File: src/rtl/control_unit_sequencer.sv
// Multicycle control sequencer for the MUSA core: walks each instruction through
// IF/ID/EX/MEM/WB, drives a registered control word, halt state and retire counter.
module control_unit_sequencer #(
  parameter int unsigned OPCODE_W = 6,
  parameter int unsigned FUNCT_W  = 6,
  parameter int unsigned CNT_W    = 16
) (
  input  logic                clk,
  input  logic                reset,
  input  logic [OPCODE_W-1:0] opcode,
  input  logic [FUNCT_W-1:0]  funct,
  input  logic                fetch_ack,
  input  logic                mem_ready,
  input  logic                alu_flag,
  output logic                fetch_req,
  output logic [2:0]          stage,
  output logic                read_reg,
  output logic                write_reg,
  output logic                mem_read,
  output logic                mem_write,
  output logic                immediat,
  output logic [FUNCT_W-1:0]  alu_fn,
  output logic                control_function,
  output logic                control_alu_data,
  output logic [2:0]          pc_src,
  output logic                push,
  output logic                pop,
  output logic                write_pc,
  output logic                halted,
  output logic                illegal_op,
  output logic [CNT_W-1:0]    retired
);

  localparam logic [2:0] S_IF   = 3'b000;
  localparam logic [2:0] S_ID   = 3'b001;
  localparam logic [2:0] S_EX   = 3'b010;
  localparam logic [2:0] S_MEM  = 3'b011;
  localparam logic [2:0] S_WB   = 3'b100;
  localparam logic [2:0] S_HALT = 3'b111;

  localparam logic [FUNCT_W-1:0] FN_ADD  = FUNCT_W'(6'b100000);
  localparam logic [FUNCT_W-1:0] FN_SUB  = FUNCT_W'(6'b100010);
  localparam logic [FUNCT_W-1:0] FN_AND  = FUNCT_W'(6'b100100);
  localparam logic [FUNCT_W-1:0] FN_OR   = FUNCT_W'(6'b100101);
  localparam logic [FUNCT_W-1:0] FN_FLAG = FUNCT_W'(6'b111111);

  typedef enum logic [3:0] {
    C_RTYPE, C_ADDI, C_SUBI, C_ANDI, C_ORI, C_LW, C_SW, C_JR,
    C_JPC, C_BRFL, C_HALT, C_NOP, C_CALL, C_RET, C_ILL
  } cls_e;

  // Opcodes with any bit set above the 6-bit field are illegal.
  function automatic cls_e decode(input logic [OPCODE_W-1:0] op);
    cls_e c;
    c = C_ILL;
    if ((op >> 6) == '0) begin
      case (op[5:0])
        6'b000000: c = C_RTYPE;
        6'b001000: c = C_ADDI;
        6'b001110: c = C_SUBI;
        6'b001100: c = C_ANDI;
        6'b001101: c = C_ORI;
        6'b100011: c = C_LW;
        6'b101011: c = C_SW;
        6'b011000: c = C_JR;
        6'b001001: c = C_JPC;
        6'b010001: c = C_BRFL;
        6'b000010: c = C_HALT;
        6'b000001: c = C_NOP;
        6'b000011: c = C_CALL;
        6'b000111: c = C_RET;
        default:   c = C_ILL;
      endcase
    end
    return c;
  endfunction

  function automatic logic ends_in_ex(input cls_e c);
    return c inside {C_JR, C_JPC, C_BRFL, C_NOP, C_CALL, C_RET, C_ILL};
  endfunction

  logic [2:0]         state_q, state_d;
  cls_e               cls_q, cls_d;
  logic [FUNCT_W-1:0] funct_q, funct_d;
  logic [CNT_W-1:0]   retired_q, retired_d;
  logic               fetch_req_q, fetch_req_d, read_reg_q, read_reg_d;
  logic               write_reg_q, write_reg_d, mem_read_q, mem_read_d;
  logic               mem_write_q, mem_write_d, immediat_q, immediat_d;
  logic [FUNCT_W-1:0] alu_fn_q, alu_fn_d;
  logic               ctl_fn_q, ctl_fn_d, ctl_alu_data_q, ctl_alu_data_d;
  logic [2:0]         pc_src_q, pc_src_d;
  logic               push_q, push_d, pop_q, pop_d, write_pc_q, write_pc_d;
  logic               halted_q, halted_d, illegal_q, illegal_d;
  logic               sw_commit_c, commit_c;

  // State and output registers.
  always_ff @(posedge clk or posedge reset) begin
    if (reset) begin
      state_q        <= S_IF;
      cls_q          <= C_NOP;
      funct_q        <= '0;
      retired_q      <= '0;
      fetch_req_q    <= 1'b0;
      read_reg_q     <= 1'b0;
      write_reg_q    <= 1'b0;
      mem_read_q     <= 1'b0;
      mem_write_q    <= 1'b0;
      immediat_q     <= 1'b0;
      alu_fn_q       <= '0;
      ctl_fn_q       <= 1'b0;
      ctl_alu_data_q <= 1'b0;
      pc_src_q       <= '0;
      push_q         <= 1'b0;
      pop_q          <= 1'b0;
      write_pc_q     <= 1'b0;
      halted_q       <= 1'b0;
      illegal_q      <= 1'b0;
    end else begin
      state_q        <= state_d;
      cls_q          <= cls_d;
      funct_q        <= funct_d;
      retired_q      <= retired_d;
      fetch_req_q    <= fetch_req_d;
      read_reg_q     <= read_reg_d;
      write_reg_q    <= write_reg_d;
      mem_read_q     <= mem_read_d;
      mem_write_q    <= mem_write_d;
      immediat_q     <= immediat_d;
      alu_fn_q       <= alu_fn_d;
      ctl_fn_q       <= ctl_fn_d;
      ctl_alu_data_q <= ctl_alu_data_d;
      pc_src_q       <= pc_src_d;
      push_q         <= push_d;
      pop_q          <= pop_d;
      write_pc_q     <= write_pc_d;
      halted_q       <= halted_d;
      illegal_q      <= illegal_d;
    end
  end

  // Next-state logic; opcode/funct are captured on the accepted fetch.
  always_comb begin
    state_d = state_q;
    cls_d   = cls_q;
    funct_d = funct_q;
    case (state_q)
      S_IF: if (fetch_ack) begin
        state_d = S_ID;
        cls_d   = decode(opcode);
        funct_d = funct;
      end
      S_ID: state_d = S_EX;
      S_EX: begin
        if (cls_q inside {C_LW, C_SW})                            state_d = S_MEM;
        else if (cls_q inside {C_RTYPE, C_ADDI, C_SUBI, C_ANDI, C_ORI}) state_d = S_WB;
        else if (cls_q == C_HALT)                                 state_d = S_HALT;
        else                                                      state_d = S_IF;
      end
      S_MEM:   if (mem_ready) state_d = (cls_q == C_LW) ? S_WB : S_IF;
      S_WB:    state_d = S_IF;
      S_HALT:  state_d = S_HALT;
      default: state_d = S_IF;
    endcase
  end

  // A store finishes in the MEM cycle that sees mem_ready, so its commit cannot be registered.
  assign sw_commit_c = (state_q == S_MEM) && (cls_q == C_SW) && mem_ready;
  assign commit_c    = write_pc_q || sw_commit_c;
  assign retired_d   = commit_c ? retired_q + CNT_W'(1) : retired_q;

  // Output decode for the cycle being entered.
  always_comb begin
    fetch_req_d    = (state_d == S_IF);
    halted_d       = (state_d == S_HALT);
    illegal_d      = (state_q == S_IF) && fetch_ack && (cls_d == C_ILL);
    read_reg_d     = 1'b0;
    write_reg_d    = 1'b0;
    mem_read_d     = 1'b0;
    mem_write_d    = 1'b0;
    immediat_d     = 1'b0;
    alu_fn_d       = '0;
    ctl_fn_d       = 1'b0;
    ctl_alu_data_d = 1'b0;
    pc_src_d       = 3'b000;
    push_d         = 1'b0;
    pop_d          = 1'b0;
    write_pc_d     = 1'b0;
    if (state_d inside {S_EX, S_MEM, S_WB}) begin
      case (cls_q)
        C_RTYPE: begin read_reg_d = 1'b1; alu_fn_d = funct_q; end
        C_ADDI:  begin read_reg_d = 1'b1; immediat_d = 1'b1; alu_fn_d = FN_ADD; ctl_fn_d = 1'b1; end
        C_SUBI:  begin read_reg_d = 1'b1; immediat_d = 1'b1; alu_fn_d = FN_SUB; ctl_fn_d = 1'b1; end
        C_ANDI:  begin read_reg_d = 1'b1; immediat_d = 1'b1; alu_fn_d = FN_AND; ctl_fn_d = 1'b1; end
        C_ORI:   begin read_reg_d = 1'b1; immediat_d = 1'b1; alu_fn_d = FN_OR;  ctl_fn_d = 1'b1; end
        C_LW: begin
          read_reg_d = 1'b1; immediat_d = 1'b1; alu_fn_d = FN_ADD; ctl_fn_d = 1'b1;
          ctl_alu_data_d = 1'b1;
        end
        C_SW:    begin read_reg_d = 1'b1; immediat_d = 1'b1; alu_fn_d = FN_ADD; ctl_fn_d = 1'b1; end
        C_JR:    read_reg_d = 1'b1;
        C_JPC:   immediat_d = 1'b1;
        C_BRFL:  begin read_reg_d = 1'b1; alu_fn_d = FN_FLAG; ctl_fn_d = 1'b1; end
        default: ;
      endcase
    end
    if (state_d == S_EX) begin
      case (cls_q)
        C_CALL:  begin push_d = 1'b1; pc_src_d = 3'b010; end
        C_RET:   begin pop_d = 1'b1; pc_src_d = 3'b101; end
        C_JR:    pc_src_d = 3'b001;
        C_JPC:   pc_src_d = 3'b100;
        C_BRFL:  pc_src_d = alu_flag ? 3'b110 : 3'b000;
        default: ;
      endcase
      write_pc_d = ends_in_ex(cls_q);
    end
    if (state_d == S_MEM) begin
      mem_read_d  = (cls_q == C_LW);
      mem_write_d = (cls_q == C_SW);
    end
    if (state_d == S_WB) begin
      write_reg_d = 1'b1;
      write_pc_d  = 1'b1;
    end
  end

  assign fetch_req        = fetch_req_q;
  assign stage            = state_q;
  assign read_reg         = read_reg_q;
  assign write_reg        = write_reg_q;
  assign mem_read         = mem_read_q;
  assign mem_write        = mem_write_q;
  assign immediat         = immediat_q;
  assign alu_fn           = alu_fn_q;
  assign control_function = ctl_fn_q;
  assign control_alu_data = ctl_alu_data_q;
  assign pc_src           = pc_src_q;
  assign push             = push_q;
  assign pop              = pop_q;
  assign write_pc         = write_pc_q || sw_commit_c;
  assign halted           = halted_q;
  assign illegal_op       = illegal_q;
  assign retired          = retired_q;

endmodule

File: config.mk
export PLATFORM = ihp-sg13g2
export DESIGN_NAME = control_unit_sequencer
export DESIGN_NICKNAME = d
export VERILOG_FILES = /design/src/rtl/control_unit_sequencer.sv
export SDC_FILE = /design/constraint.sdc
export NUM_CORES = 1
export LEC_CHECK = 0
export ABC_AREA = 0
export BUFFER_PORTS_ARGS = -buffer_cell sg13g2_buf_2
export CAP_MARGIN = 20
export CELL_PAD_IN_SITES_DETAIL_PLACEMENT = 1
export CELL_PAD_IN_SITES_GLOBAL_PLACEMENT = 2
export CORE_UTILIZATION = 36
export CTS_CLUSTER_DIAMETER = 150
export CTS_CLUSTER_SIZE = 4
export DETAILED_ROUTE_END_ITERATION = 16
export GPL_TIMING_DRIVEN = 0
export PLACE_DENSITY = 0.79
export SYNTH_ARGS = -nofsm -noshare
export SYNTH_HDL_FRONTEND = slang
export SYNTH_SLANG_ARGS = --single-unit
export TNS_END_PERCENT = 20
File: constraint.sdc
create_clock -name clk -period 2 [get_ports clk]
set_input_delay 0.3 -clock clk [delete_from_list [all_inputs] [get_ports clk]]
set_output_delay 0.3 -clock clk [all_outputs]
set_load 0.03 [all_outputs]
# == Word-level counts from Yosys, hierarchy flattened ==
# Memories as Yosys holds them, arrays and structs flattened.
# Cells that the tools add are included.
# word_totals
rom_bits,256
input_bits,17
memories,1
out_inout_bits,41
reg_bits,51
# classes
add_sub_neg,1
reduce_logical,17
muxes,31
n_eq_ne,23
# memory_table
name,depth,width,rd,rd_ports_with_merged_regs,write_ports,line,text
(no name shown),64,4,1,0,0,57,case (op[5:0])
# op_table
operator,count
6-bit case mux with 6 select lines,1
"4-bit equality test, second input constant",8
3-bit case mux with 5 select lines,2
3-bit 2-to-1 mux,8
1-bit 2-to-1 mux,17
"16-bit by 1-bit adder with 16-bit output, second input constant",1
"4-bit by 3-bit equality test with 1-bit output, second input constant",4
7-bit OR reduction,2
"3-bit by 2-bit equality test with 1-bit output, second input constant",4
"3-bit equality test, second input constant",3
9-bit OR reduction,1
"4-bit by 2-bit equality test with 1-bit output, second input constant",2
4-bit 2-to-1 mux,2
7-bit nonzero test,1
3-bit logical NOT,2
6-bit 2-to-1 mux,1
5-bit nonzero test,1
"4-bit by 1-bit equality test with 1-bit output, second input constant",1
1-bit logical AND,4
4-bit logical NOT,1
"3-bit by 1-bit equality test with 1-bit output, second input constant",1
3-bit nonzero test,1
3-bit OR reduction,1
2-bit AND reduction,1
other kinds (2),2

# == Longest topological paths before layout ==
# Gate-level depths: netlist of the first run.
# depth
depth_word,8
mapped_depth,6
ltp_nobuf,5

# == Worst setup path after synthesis of the first run ==
# No wires, ideal clock.
# synth_timing
kind,reg-to-reg
startpoint,register state_q[0] (netlist: stage[0])
endpoint,register retired_q[6] (netlist: retired[6])
stages_incl_launch_ff,6
n_path_buf,0
arrival_time_ns,1.137
required_time_ns,1.874
setup_time_ns,0.126
setup_slack_ns,0.737
path_cell_list,dfrbpq_1 -> nor2b_1 -> nand4_1 -> a21oi_2 -> nand4_1 -> xnor2_1
# synth_between
elab_chain_len,4
# synth_lines
element,line,text
from (decl),82,"logic [2:0] state_q, state_d;"
from (signal assigned),119,state_q <= state_d;
3-bit by 2-bit equality test with 1-bit output,167,assign sw_commit_c = (state_q == S_MEM) && (cls_q == C_SW) && mem_ready;
1-bit logical AND (2 in series),167,
1-bit logical OR,168,assign commit_c = write_pc_q || sw_commit_c;
to (signal assigned),122,retired_q <= retired_d;
to (decl),85,"logic [CNT_W-1:0] retired_q, retired_d;"
# No other way between the ends.
# A chain may end at the register's enable or synchronous reset.

# == Worst setup path after layout of the first run ==
# layout_timing
startpoint,register state_q[0] (netlist: stage[0])
endpoint,output write_pc
# layout_between
elab_chain_len,4
# layout_lines
element,line,text
3-bit by 2-bit equality test with 1-bit output,167,
1-bit logical AND (2 in series),167,
1-bit logical OR,240,assign write_pc = write_pc_q || sw_commit_c;
to (decl),28,"output logic write_pc,"
# No other way between the ends.

==> impl_metrics.env, run 1 <==
export IMPL_vias=1980
export IMPL_drt_pass1_iter_count=4
export IMPL_max_slew_margin_rel=0.904
export IMPL_hpwl_um=6930
export IMPL_share_of_the_yosys_chip_area_belonging_to_registers=0.567
export IMPL_drv_fanout=0
export IMPL_metal3WireLength_um=3930
export IMPL_place_gp_congestion=0.504
export IMPL_fp_dieW_um=146
export IMPL_vias_in_the_first_global_route=2220
export IMPL_fin_nets=348
export IMPL_longest_individual_stage_delay_on_the_worst_path_ps=230
export IMPL_final_std_cell_area_no_fill_um2=5200
export IMPL_metal4_wirelength_um=44
export IMPL_syn_inst=247
export IMPL_critPathSlowestCell="sg13g2_nand4_1"
export IMPL_placedInstanceArea_um2=5040
export IMPL_initial_utilization=0.379
export IMPL_power_leakage_nw=391
export IMPL_synth_ff_latch_count=51
export IMPL_setup_viol_count_final=0
export IMPL_critPathLaunchType="flop"
export IMPL_syn_cell_area_um2=4410
export IMPL_power_per_cell_area_nw_per_um2=662
export IMPL_cts_resized_gates=0
export IMPL_post_cts_hold_buffer_count=0
export IMPL_final_setup_skew_ps=5.00
export IMPL_htree_num_levels=3
export IMPL_clock_sink_count=51
export IMPL_route_layer_metal2_wl_um=4710
export IMPL_timing_critical_path_required_ps=1700
export IMPL_critical_path_reg2reg_startpoint="cls_q[3]"
export IMPL_netlist_area_leader_share=0.567
export IMPL_postLayoutCoreUtil=0.447
export IMPL_final_antenna_net_count=0
export IMPL_yosysTopAreaCell="sg13g2_dfrbpq_1"
export IMPL_synth_net_count=264
export IMPL_startpoint="stage[0]"
export IMPL_per_cell_via_count_in_the_routed_design=5.93
export IMPL_clock_buffer_count_from_cts=9
export IMPL_timing_critical_path_fanout_max=8
export IMPL_port_buffers=57
export IMPL_most_common_layout_cells="sg13g2_buf_2 (58), sg13g2_dfrbpq_1 (51), sg13g2_nor2_1 (24)"
export IMPL_min_path_type="in2reg"
export IMPL_grt_first_pass_wirelength_um=14200
export IMPL_dpl_worst_slack_ps=455
export IMPL_io_pin_count=58
export IMPL_cts_tree="built"
export IMPL_antennaDiodeCount=0
export IMPL_run_status="complete, no violations"
export IMPL_layout_min_cycle_time_ps=1610
export IMPL_timing_final_hold_violations=0
export IMPL_rsz0062_at_grt="no"
export IMPL_clock_tree_root_cell="sg13g2_buf_4"
export IMPL_finalCritPeriodShare=0.805
export IMPL_route_detailed_wl_per_inst_um=26.0
export IMPL_ys_types=27
export IMPL_initialDrtViolationCount=100
export IMPL_timing_final_ws_setup_ps=389
export IMPL_floorplan_rows=28
export IMPL_postCtsSetupRepairBufs=0
export IMPL_criticalPathCategory="reg2out"
export IMPL_synthToLayoutAreaGrowth_pct=18.0
export IMPL_die_area_um2=21200
export IMPL_grt_max_degree=9
export IMPL_ir_drop_mv=8.08
export IMPL_max_clock_freq_ghz=0.621
export IMPL_startpoint_of_the_worst_hold_path="funct[2]"
export IMPL_postSynthAreaPerCell_um2=17.8
export IMPL_setup_worst_path_end_class="output port"
export IMPL_setup_tns_ps=0
export IMPL_cts_clk_slew_worst_paths_ps=50
export IMPL_cts_max_path_buffers=2
export IMPL_dominant_cells_by_area_after_synthesis="sg13g2_dfrbpq_1 (57%), sg13g2_xnor2_1 (4.6%), sg13g2_nor2_1 (4.0%), sg13g2_a21oi_1 (3.1%), sg13g2_nand2_1 (3.0%)"
export IMPL_tap_cells=0
export IMPL_number_of_flip_flops_in_the_largest_register=16
export IMPL_total_of_warnings_raised_by_yosys=1
export IMPL_max_slew_worst_pin_slew_ps=241
export IMPL_die_h_um=146
export IMPL_core_area_um2=11600
export IMPL_number_of_antenna_violations_at_the_first_check_in_global_routing=0
export IMPL_mostFrequentLayoutCell="sg13g2_buf_2"
export IMPL_insertion_delay_ps=240
export IMPL_totalWireLength_um=8680
export IMPL_critical_path_at_ps=1310
export IMPL_grt_overflow_total=0
export IMPL_r2r_setup_slack_ps=440
export IMPL_drive_above_1_share=0.207
export IMPL_drt_drc_violations_left=0
export IMPL_cap_violations=0
export IMPL_final_max_slew_viol_count=0
export IMPL_grt_total_usage=0.0585
export IMPL_cp_cell_sequence="buf_1 > nor2b_1 > nand4_1 > nand2_1 > buf_2"
[power breakdown]
group	switching, mW	total [mW]	internal [mW]
clock network	0.218	0.392	0.173
logic	0.697	1.15	0.456
registers	0.132	1.89	1.76
[path summary, 6_finish.rpt]
kind                       cells after the start               end
max                                            5          write_pc
min                                            2        funct_q[2]
max reg2reg                                    8  control_function
min reg2reg                                    1       retired[15]
max in group asynchronous                      5        retired[4]
min in group asynchronous                      3        retired[2]
[critical path: cells and delay by family, from the launching register on]
| kind | cells | cell delay (ps) |
|---|---|---|
| and+or+nand+nor | 3 | 570 |
| buffers and inverters | 2 | 310 |
| DFF | 1 | 190 |
[per-stage QoR]
| stage | power, mW | instances | hold WS [ps] |
|---|---|---|---|
| 3_3_place_gp | 3.03 | 304 | 269 |
| 4_1_cts | 3.47 | 334 | 239 |
| 2_1_floorplan | 2.69 | 247 | 288 |
| 3_5_place_dp | 3.08 | 320 | 273 |
| 6_report | 3.44 | 334 | 249 |
| 5_1_grt | 3.65 | 334 | 223 |
[kinds of logic (layout without fill, tap and decap cells)]
family          after synthesis  after routing  share of synthesized area
compound gates               40             40                     0.0910
flops                        51             51                      0.567
buf+inv                      22            109                     0.0346
mux                           7              7                     0.0288
simple gates                109            109                      0.219
xor+xnor                     18             18                     0.0593
[per-layer routing]
layer	GRT usage	up-vias	part of all wire
Metal5	0	-	0
Metal4	0	0	0.0051
Metal3	0.0920	8	0.45
Metal2	0.149	907	0.54
Metal1	-	1065	-
[area by class of cell]
cell class	count	area [um2]
buffer	8	76.2
clock buffer	9	131
clock inverter	5	27.2
fill	834	6440
inverter	14	76.2
multi-input combinational	174	1750
sequential	51	2500
timing repair buffer	73	633
[cell usage after synthesis]
library cell,number
sg13g2_a21o_1,3
sg13g2_a21oi_1,15
sg13g2_a21oi_2,1
sg13g2_a221oi_1,1
sg13g2_a22oi_1,9
sg13g2_and2_1,9
sg13g2_and3_1,5
sg13g2_and4_1,2
sg13g2_buf_1,6
sg13g2_buf_2,1
sg13g2_buf_8,1
sg13g2_dfrbpq_1,51
sg13g2_inv_1,14
sg13g2_mux2_1,7
sg13g2_nand2_1,18
sg13g2_nand2b_1,4
sg13g2_nand3_1,10
sg13g2_nand3b_1,1
sg13g2_nand4_1,6
sg13g2_nor2_1,24
sg13g2_nor2b_1,10
sg13g2_nor3_1,12
sg13g2_nor4_1,5
sg13g2_o21ai_1,11
sg13g2_or2_1,3
sg13g2_xnor2_1,14
sg13g2_xor2_1,4
Power figures use the tool's default switching activity.
==> run 2: changes to the inputs <==
- CORE_UTILIZATION: 36 -> 32
- PLACE_DENSITY: 0.79 -> 0.74
- clock period: 2 -> 1.3 ns (I/O delays scaled with it)
==> run 2 against run 1 <==
- clock skew increased by 0.55 ps
- die area increased by 9.4%
- critical path depth increased by 1
- clock-buffer cell count unchanged
- sequential power increased by 56%
- total power increased by 59%
- non-clock buffer count increased by 3
- combinational power increased by 65%
- via count increased by 0.91%
- critical endpoint unchanged
- cell area increased by 2.9%
- largest cell class unchanged
- flip-flop and latch count unchanged
- cell count increased by 0.90%
==> impl_metrics.env, run 2 (synthesized netlist as in run 1, its figures left out) <==
export IMPL_run_status="complete, no violations"
export IMPL_max_clock_freq_ghz=0.814
export IMPL_initialDrtViolationCount=112
export IMPL_timing_final_hold_violations=0
export IMPL_final_setup_skew_ps=5.55
export IMPL_critical_path_at_ps=1030
export IMPL_timing_critical_path_required_ps=1110
export IMPL_clock_tree_root_cell="sg13g2_buf_4"
export IMPL_power_per_cell_area_nw_per_um2=1020
export IMPL_grt_overflow_total=0
export IMPL_power_mw=5.46
export IMPL_htree_num_levels=3
export IMPL_final_instance_count_excl_fill=337
export IMPL_antennaDiodeCount=0
export IMPL_place_gp_congestion=0.513
export IMPL_cts_tree="built"
export IMPL_vias=1998
export IMPL_initial_utilization=0.333
export IMPL_metal3WireLength_um=3930
export IMPL_die_area_um2=23200
export IMPL_setup_viol_count_final=0
export IMPL_per_cell_via_count_in_the_routed_design=5.93
export IMPL_die_h_um=152
export IMPL_setup_tns_ps=0
export IMPL_cts_max_path_buffers=2
export IMPL_drt_pass1_iter_count=4
export IMPL_cp_cell_sequence="and2_1 > buf_8 > nand4_1 > buf_2 > nand2_2 > buf_8"
export IMPL_crit_path_frequent_cell="sg13g2_buf_8"
export IMPL_hpwl_um=7010
export IMPL_max_slew_worst_pin_slew_ps=250
export IMPL_tap_cells=0
export IMPL_drive_above_1_share=0.279
export IMPL_critPathLaunchType="flop"
export IMPL_mostFrequentLayoutCell="sg13g2_buf_2"
export IMPL_finalCritPeriodShare=0.945
export IMPL_most_common_layout_cells="sg13g2_buf_2 (60), sg13g2_dfrbpq_1 (45), sg13g2_nor2_1 (23)"
export IMPL_drt_drc_violations_left=0
export IMPL_synthToLayoutAreaGrowth_pct=21.4
export IMPL_insertion_delay_ps=240
export IMPL_ir_drop_mv=9.40
export IMPL_timing_critical_path_fanout_max=7
export IMPL_min_path_type="in2reg"
export IMPL_final_max_slew_viol_count=0
export IMPL_fin_nets=351
export IMPL_number_of_flip_flops_in_the_largest_register=16
export IMPL_longest_individual_stage_delay_on_the_worst_path_ps=210
export IMPL_max_slew_margin_rel=0.900
export IMPL_power_leakage_nw=490
export IMPL_route_layer_metal2_wl_um=4980
export IMPL_totalWireLength_um=9000
export IMPL_metal4_wirelength_um=83
export IMPL_port_buffers=57
export IMPL_route_detailed_wl_per_inst_um=26.7
export IMPL_final_antenna_net_count=0
export IMPL_fp_dieW_um=152
export IMPL_core_area_um2=13200
export IMPL_vias_in_the_first_global_route=2186
export IMPL_io_pin_count=58
export IMPL_final_std_cell_area_no_fill_um2=5350
export IMPL_placedInstanceArea_um2=5030
export IMPL_grt_max_degree=9
export IMPL_cap_violations=0
export IMPL_critPathSlowestCell="sg13g2_dfrbpq_2"
export IMPL_floorplan_rows=30
export IMPL_critical_path_buf_inv_count=3
export IMPL_number_of_antenna_violations_at_the_first_check_in_global_routing=0
export IMPL_place_inst=319
export IMPL_grt_first_pass_wirelength_um=14300
export IMPL_critPathTopFamily="simple AND/OR/NAND/NOR gates"
export IMPL_drv_fanout=0
export IMPL_cts_clk_slew_worst_paths_ps=50
export IMPL_layout_min_cycle_time_ps=1230
export IMPL_grt_total_usage=0.0544
export IMPL_criticalPathCategory="reg2out"
export IMPL_clock_sink_count=51
export IMPL_setup_worst_path_end_class="output port"
export IMPL_clock_buffer_count_from_cts=9
export IMPL_timing_hold_ws_ps=147
-- run 2: final cells by class --
| class | instances | area (um2) |
|---|---|---|
| timing repair buffer | 76 | 722 |
| multi-input combinational | 174 | 1800 |
| clock buffer | 9 | 131 |
| clock inverter | 5 | 27.2 |
| inverter | 14 | 79.8 |
| buffer | 8 | 76.2 |
| sequential | 51 | 2510 |
| fill | 931 | 7880 |
-- run 2: path summary, 6_finish.rpt --
check | from | end | slack (ps) | depth (start not counted)
max in group asynchronous | reset | alu_fn[1] | 590 | 4
setup reg to reg | cls_q[0] | retired[6] | 80 | 8
setup / recovery | cls_q[0] | write_pc | 70 | 6
hold / removal | funct[0] | funct_q[0] | 150 | 2
min in group asynchronous | reset | control_function | 420 | 3
hold reg to reg | retired[15] | retired[15] | 280 | 1
-- run 2: through the flow --
| stage | utilization | setup slack, ps |
|---|---|---|
| finish | 0.404 | 71.5 |
| global route | 0.404 | -1.20 |
| global placement | 0.372 | -379 |
| floorplan | - | 4.78 |
| CTS | 0.397 | -2.39 |
| detailed placement | 0.380 | -243 |
-- run 2: what timing repair did --
action                                  4_1_cts  5_1_grt
setup buffers                                 1        3
hold endpoints to repair                      0        0
hold buffers                                  0        0
gates resized for setup                      14       18
endpoints found under the setup margin       25       21
pin swaps                                     1        0
-- run 2: power by group --
group | internal [mW] | switching (mW) | total [mW]
logic | 0.805 | 1.10 | 1.90
clock network | 0.267 | 0.337 | 0.604
registers | 2.73 | 0.222 | 2.95
total | 3.80 | 1.66 | 5.46
-- run 2: metal layers --
metal	vias up	GRT usage	part of all wire
Metal5	-	0	0
Metal3	16	0.0847	0.44
Metal4	0	0	0.0092
Metal1	1070	-	-
Metal2	912	0.139	0.55
==> run 3: changes to the inputs <==
- BUFFER_PORTS_ARGS: -buffer_cell sg13g2_buf_2 -> not set
- CORE_ASPECT_RATIO: not set -> 1.75
- CORE_UTILIZATION: 32 -> 36
- DONT_BUFFER_PORTS: not set -> 1
==> run 3 against run 2 <==
- fmax shrank 3.1%
- via count shrank 10%
- largest cell class unchanged
- critical path depth shrank 1
- clock skew is essentially flat
- global-route usage grew 0.51 points
- flip-flop and latch count is the same
- highest routed layer unchanged
- cell count shrank 16%
- sequential power grew 9.8%
==> impl_metrics.env, run 3 (synthesized netlist as in run 1, its figures left out) <==
export IMPL_run_status="complete, no violations"
export IMPL_drt_pass1_iter_count=4
export IMPL_io_pin_count=58
export IMPL_cts_max_path_buffers=2
export IMPL_setup_worst_path_end_class="flop"
export IMPL_max_slew_margin_rel=0.899
export IMPL_port_buffers=0
export IMPL_mostFrequentLayoutCell="sg13g2_dfrbpq_1"
export IMPL_grt_max_degree=9
export IMPL_rsz0062_at_grt="yes"
export IMPL_clock_sink_count=51
export IMPL_cts_tree="built"
export IMPL_ir_drop_mv=6.27
export IMPL_number_of_flip_flops_in_the_largest_register=16
export IMPL_fin_nets=296
export IMPL_per_cell_via_count_in_the_routed_design=6.35
export IMPL_vias=1792
export IMPL_internal_power_mw=3.91
export IMPL_initialDrtViolationCount=101
export IMPL_min_path_type="in2reg"
export IMPL_insertion_delay_ps=180
export IMPL_max_slew_worst_pin_slew_ps=253
export IMPL_tap_cells=0
export IMPL_htree_num_levels=3
export IMPL_grt_first_pass_wirelength_um=13800
export IMPL_share_clk_of_total_power=0.161
export IMPL_final_setup_skew_ps=5.48
export IMPL_most_common_layout_cells="sg13g2_dfrbpq_1 (41), sg13g2_nor2_1 (24), sg13g2_buf_1 (20)"
export IMPL_final_antenna_net_count=0
export IMPL_final_max_slew_viol_count=0
export IMPL_power_per_cell_area_nw_per_um2=1130
export IMPL_totalWireLength_um=8700
export IMPL_die_area_um2=21500
export IMPL_drive_above_1_share=0.145
export IMPL_place_gp_congestion=0.501
export IMPL_dpl_worst_slack_ps=-319
export IMPL_core_area_um2=11900
export IMPL_power_switching_fraction=0.296
export IMPL_fill_cells=829
export IMPL_clock_tree_root_cell="sg13g2_buf_8"
export IMPL_setup_viol_count_final=0
export IMPL_power_mw=5.55
export IMPL_fp_dieW_um=119
export IMPL_finalCritPeriodShare=0.975
export IMPL_number_of_antenna_violations_at_the_first_check_in_global_routing=0
export IMPL_max_clock_freq_ghz=0.789
export IMPL_antennaDiodeCount=0
export IMPL_hpwl_um=6910
export IMPL_switching_power_mw=1.65
export IMPL_postLayoutCoreUtil=0.412
export IMPL_grt_overflow_total=0
export IMPL_critical_path_at_ps=1320
export IMPL_timing_final_hold_violations=0
export IMPL_cap_violations=0
export IMPL_power_leakage_nw=438
export IMPL_cts_clk_slew_worst_paths_ps=30
export IMPL_critPathLaunchType="flop"
export IMPL_initial_utilization=0.369
export IMPL_drv_fanout=0
export IMPL_seqPwrFrac=0.584
export IMPL_timing_critical_path_fanout_max=5
export IMPL_post_cts_hold_buffer_count=0
export IMPL_vias_in_the_first_global_route=1881
export IMPL_criticalPathCategory="reg2reg"
export IMPL_grt_total_usage=0.0596
export IMPL_route_detailed_wl_per_inst_um=30.9
export IMPL_clock_buffer_count_from_cts=9
export IMPL_synthToLayoutAreaGrowth_pct=11.5
export IMPL_floorplan_rows=38
export IMPL_timing_final_ws_setup_ps=32.6
export IMPL_drt_drc_violations_left=0
export IMPL_timing_critical_path_required_ps=1350
export IMPL_die_h_um=181
export IMPL_layout_min_cycle_time_ps=1270
export IMPL_power_combinational_fraction=0.255
==> run 3: what timing repair did <==
action / CTS / global route
setup buffers: 4 / 2
pin swaps: 2 / 2
resized for setup: 21 / 12
setup endpoints to repair: 27 / 18
==> run 3: final cells by class <==
cell class	count	area [um2]	share of cell area
sequential	51	2520	0.512
multi-input combinational	174	1800	0.367
clock buffer	9	212	0.0432
timing repair buffer	21	189	0.0384
inverter	14	85.3	0.0174
buffer	8	78.0	0.0159
clock inverter	5	27.2	0.00554
==> run 3: stage by stage <==
step / hold WS, ps / TNS, ps / cell area [um2] / instances
after global routing: 115 / -52.5 / 4910 / 282
final: 143 / 0 / 4910 / 282
after detailed placement: 311 / -4640 / 4510 / 262
after floorplan: 288 / 0 / 4410 / 247
after CTS: 134 / 0 / 4850 / 280
after global placement: 309 / -17070 / 4410 / 247
==> run 3: routing by layer <==
layer | global-route usage | vias to the layer above | routed length [um]
Metal5 | 0 | - | 0
Metal3 | 0.0708 | 26 | 2980
Metal1 | - | 962 | -
Metal4 | 0.00302 | 0 | 258
Metal2 | 0.177 | 804 | 5460
==> run 3: power groups by stage <==
stage               Combinational (mW)  Sequential [mW]  Clock, mW
CTS                               1.38             3.26      0.924
global placement                  1.24             3.25          0
detailed placement                1.30             3.25          0
finish                            1.42             3.24      0.895
floorplan                        0.996             3.14          0
global route                      1.59             3.31      0.993
==> run 3: worst paths after layout <==
check,startpoint,to,slack (ps),cells after the start
worst max-delay path,retired[4],retired[15],30,5
max in group asynchronous,reset,control_alu_data,440,4
worst min register to register,funct_q[1],funct_q[1],320,1
min in group asynchronous,reset,write_pc_q,280,2
worst max register to register,retired[4],retired[15],30,5
worst min-delay path,alu_flag,pc_src[1],140,2
==> run 3: critical path, cell delays in order, from the launching register on <==
cell and delay [ps]:
sg13g2_dfrbpq_2 260, sg13g2_and4_1 200, sg13g2_and3_2 190, sg13g2_and4_2 220, sg13g2_nand4_1 160, sg13g2_xnor2_1 120
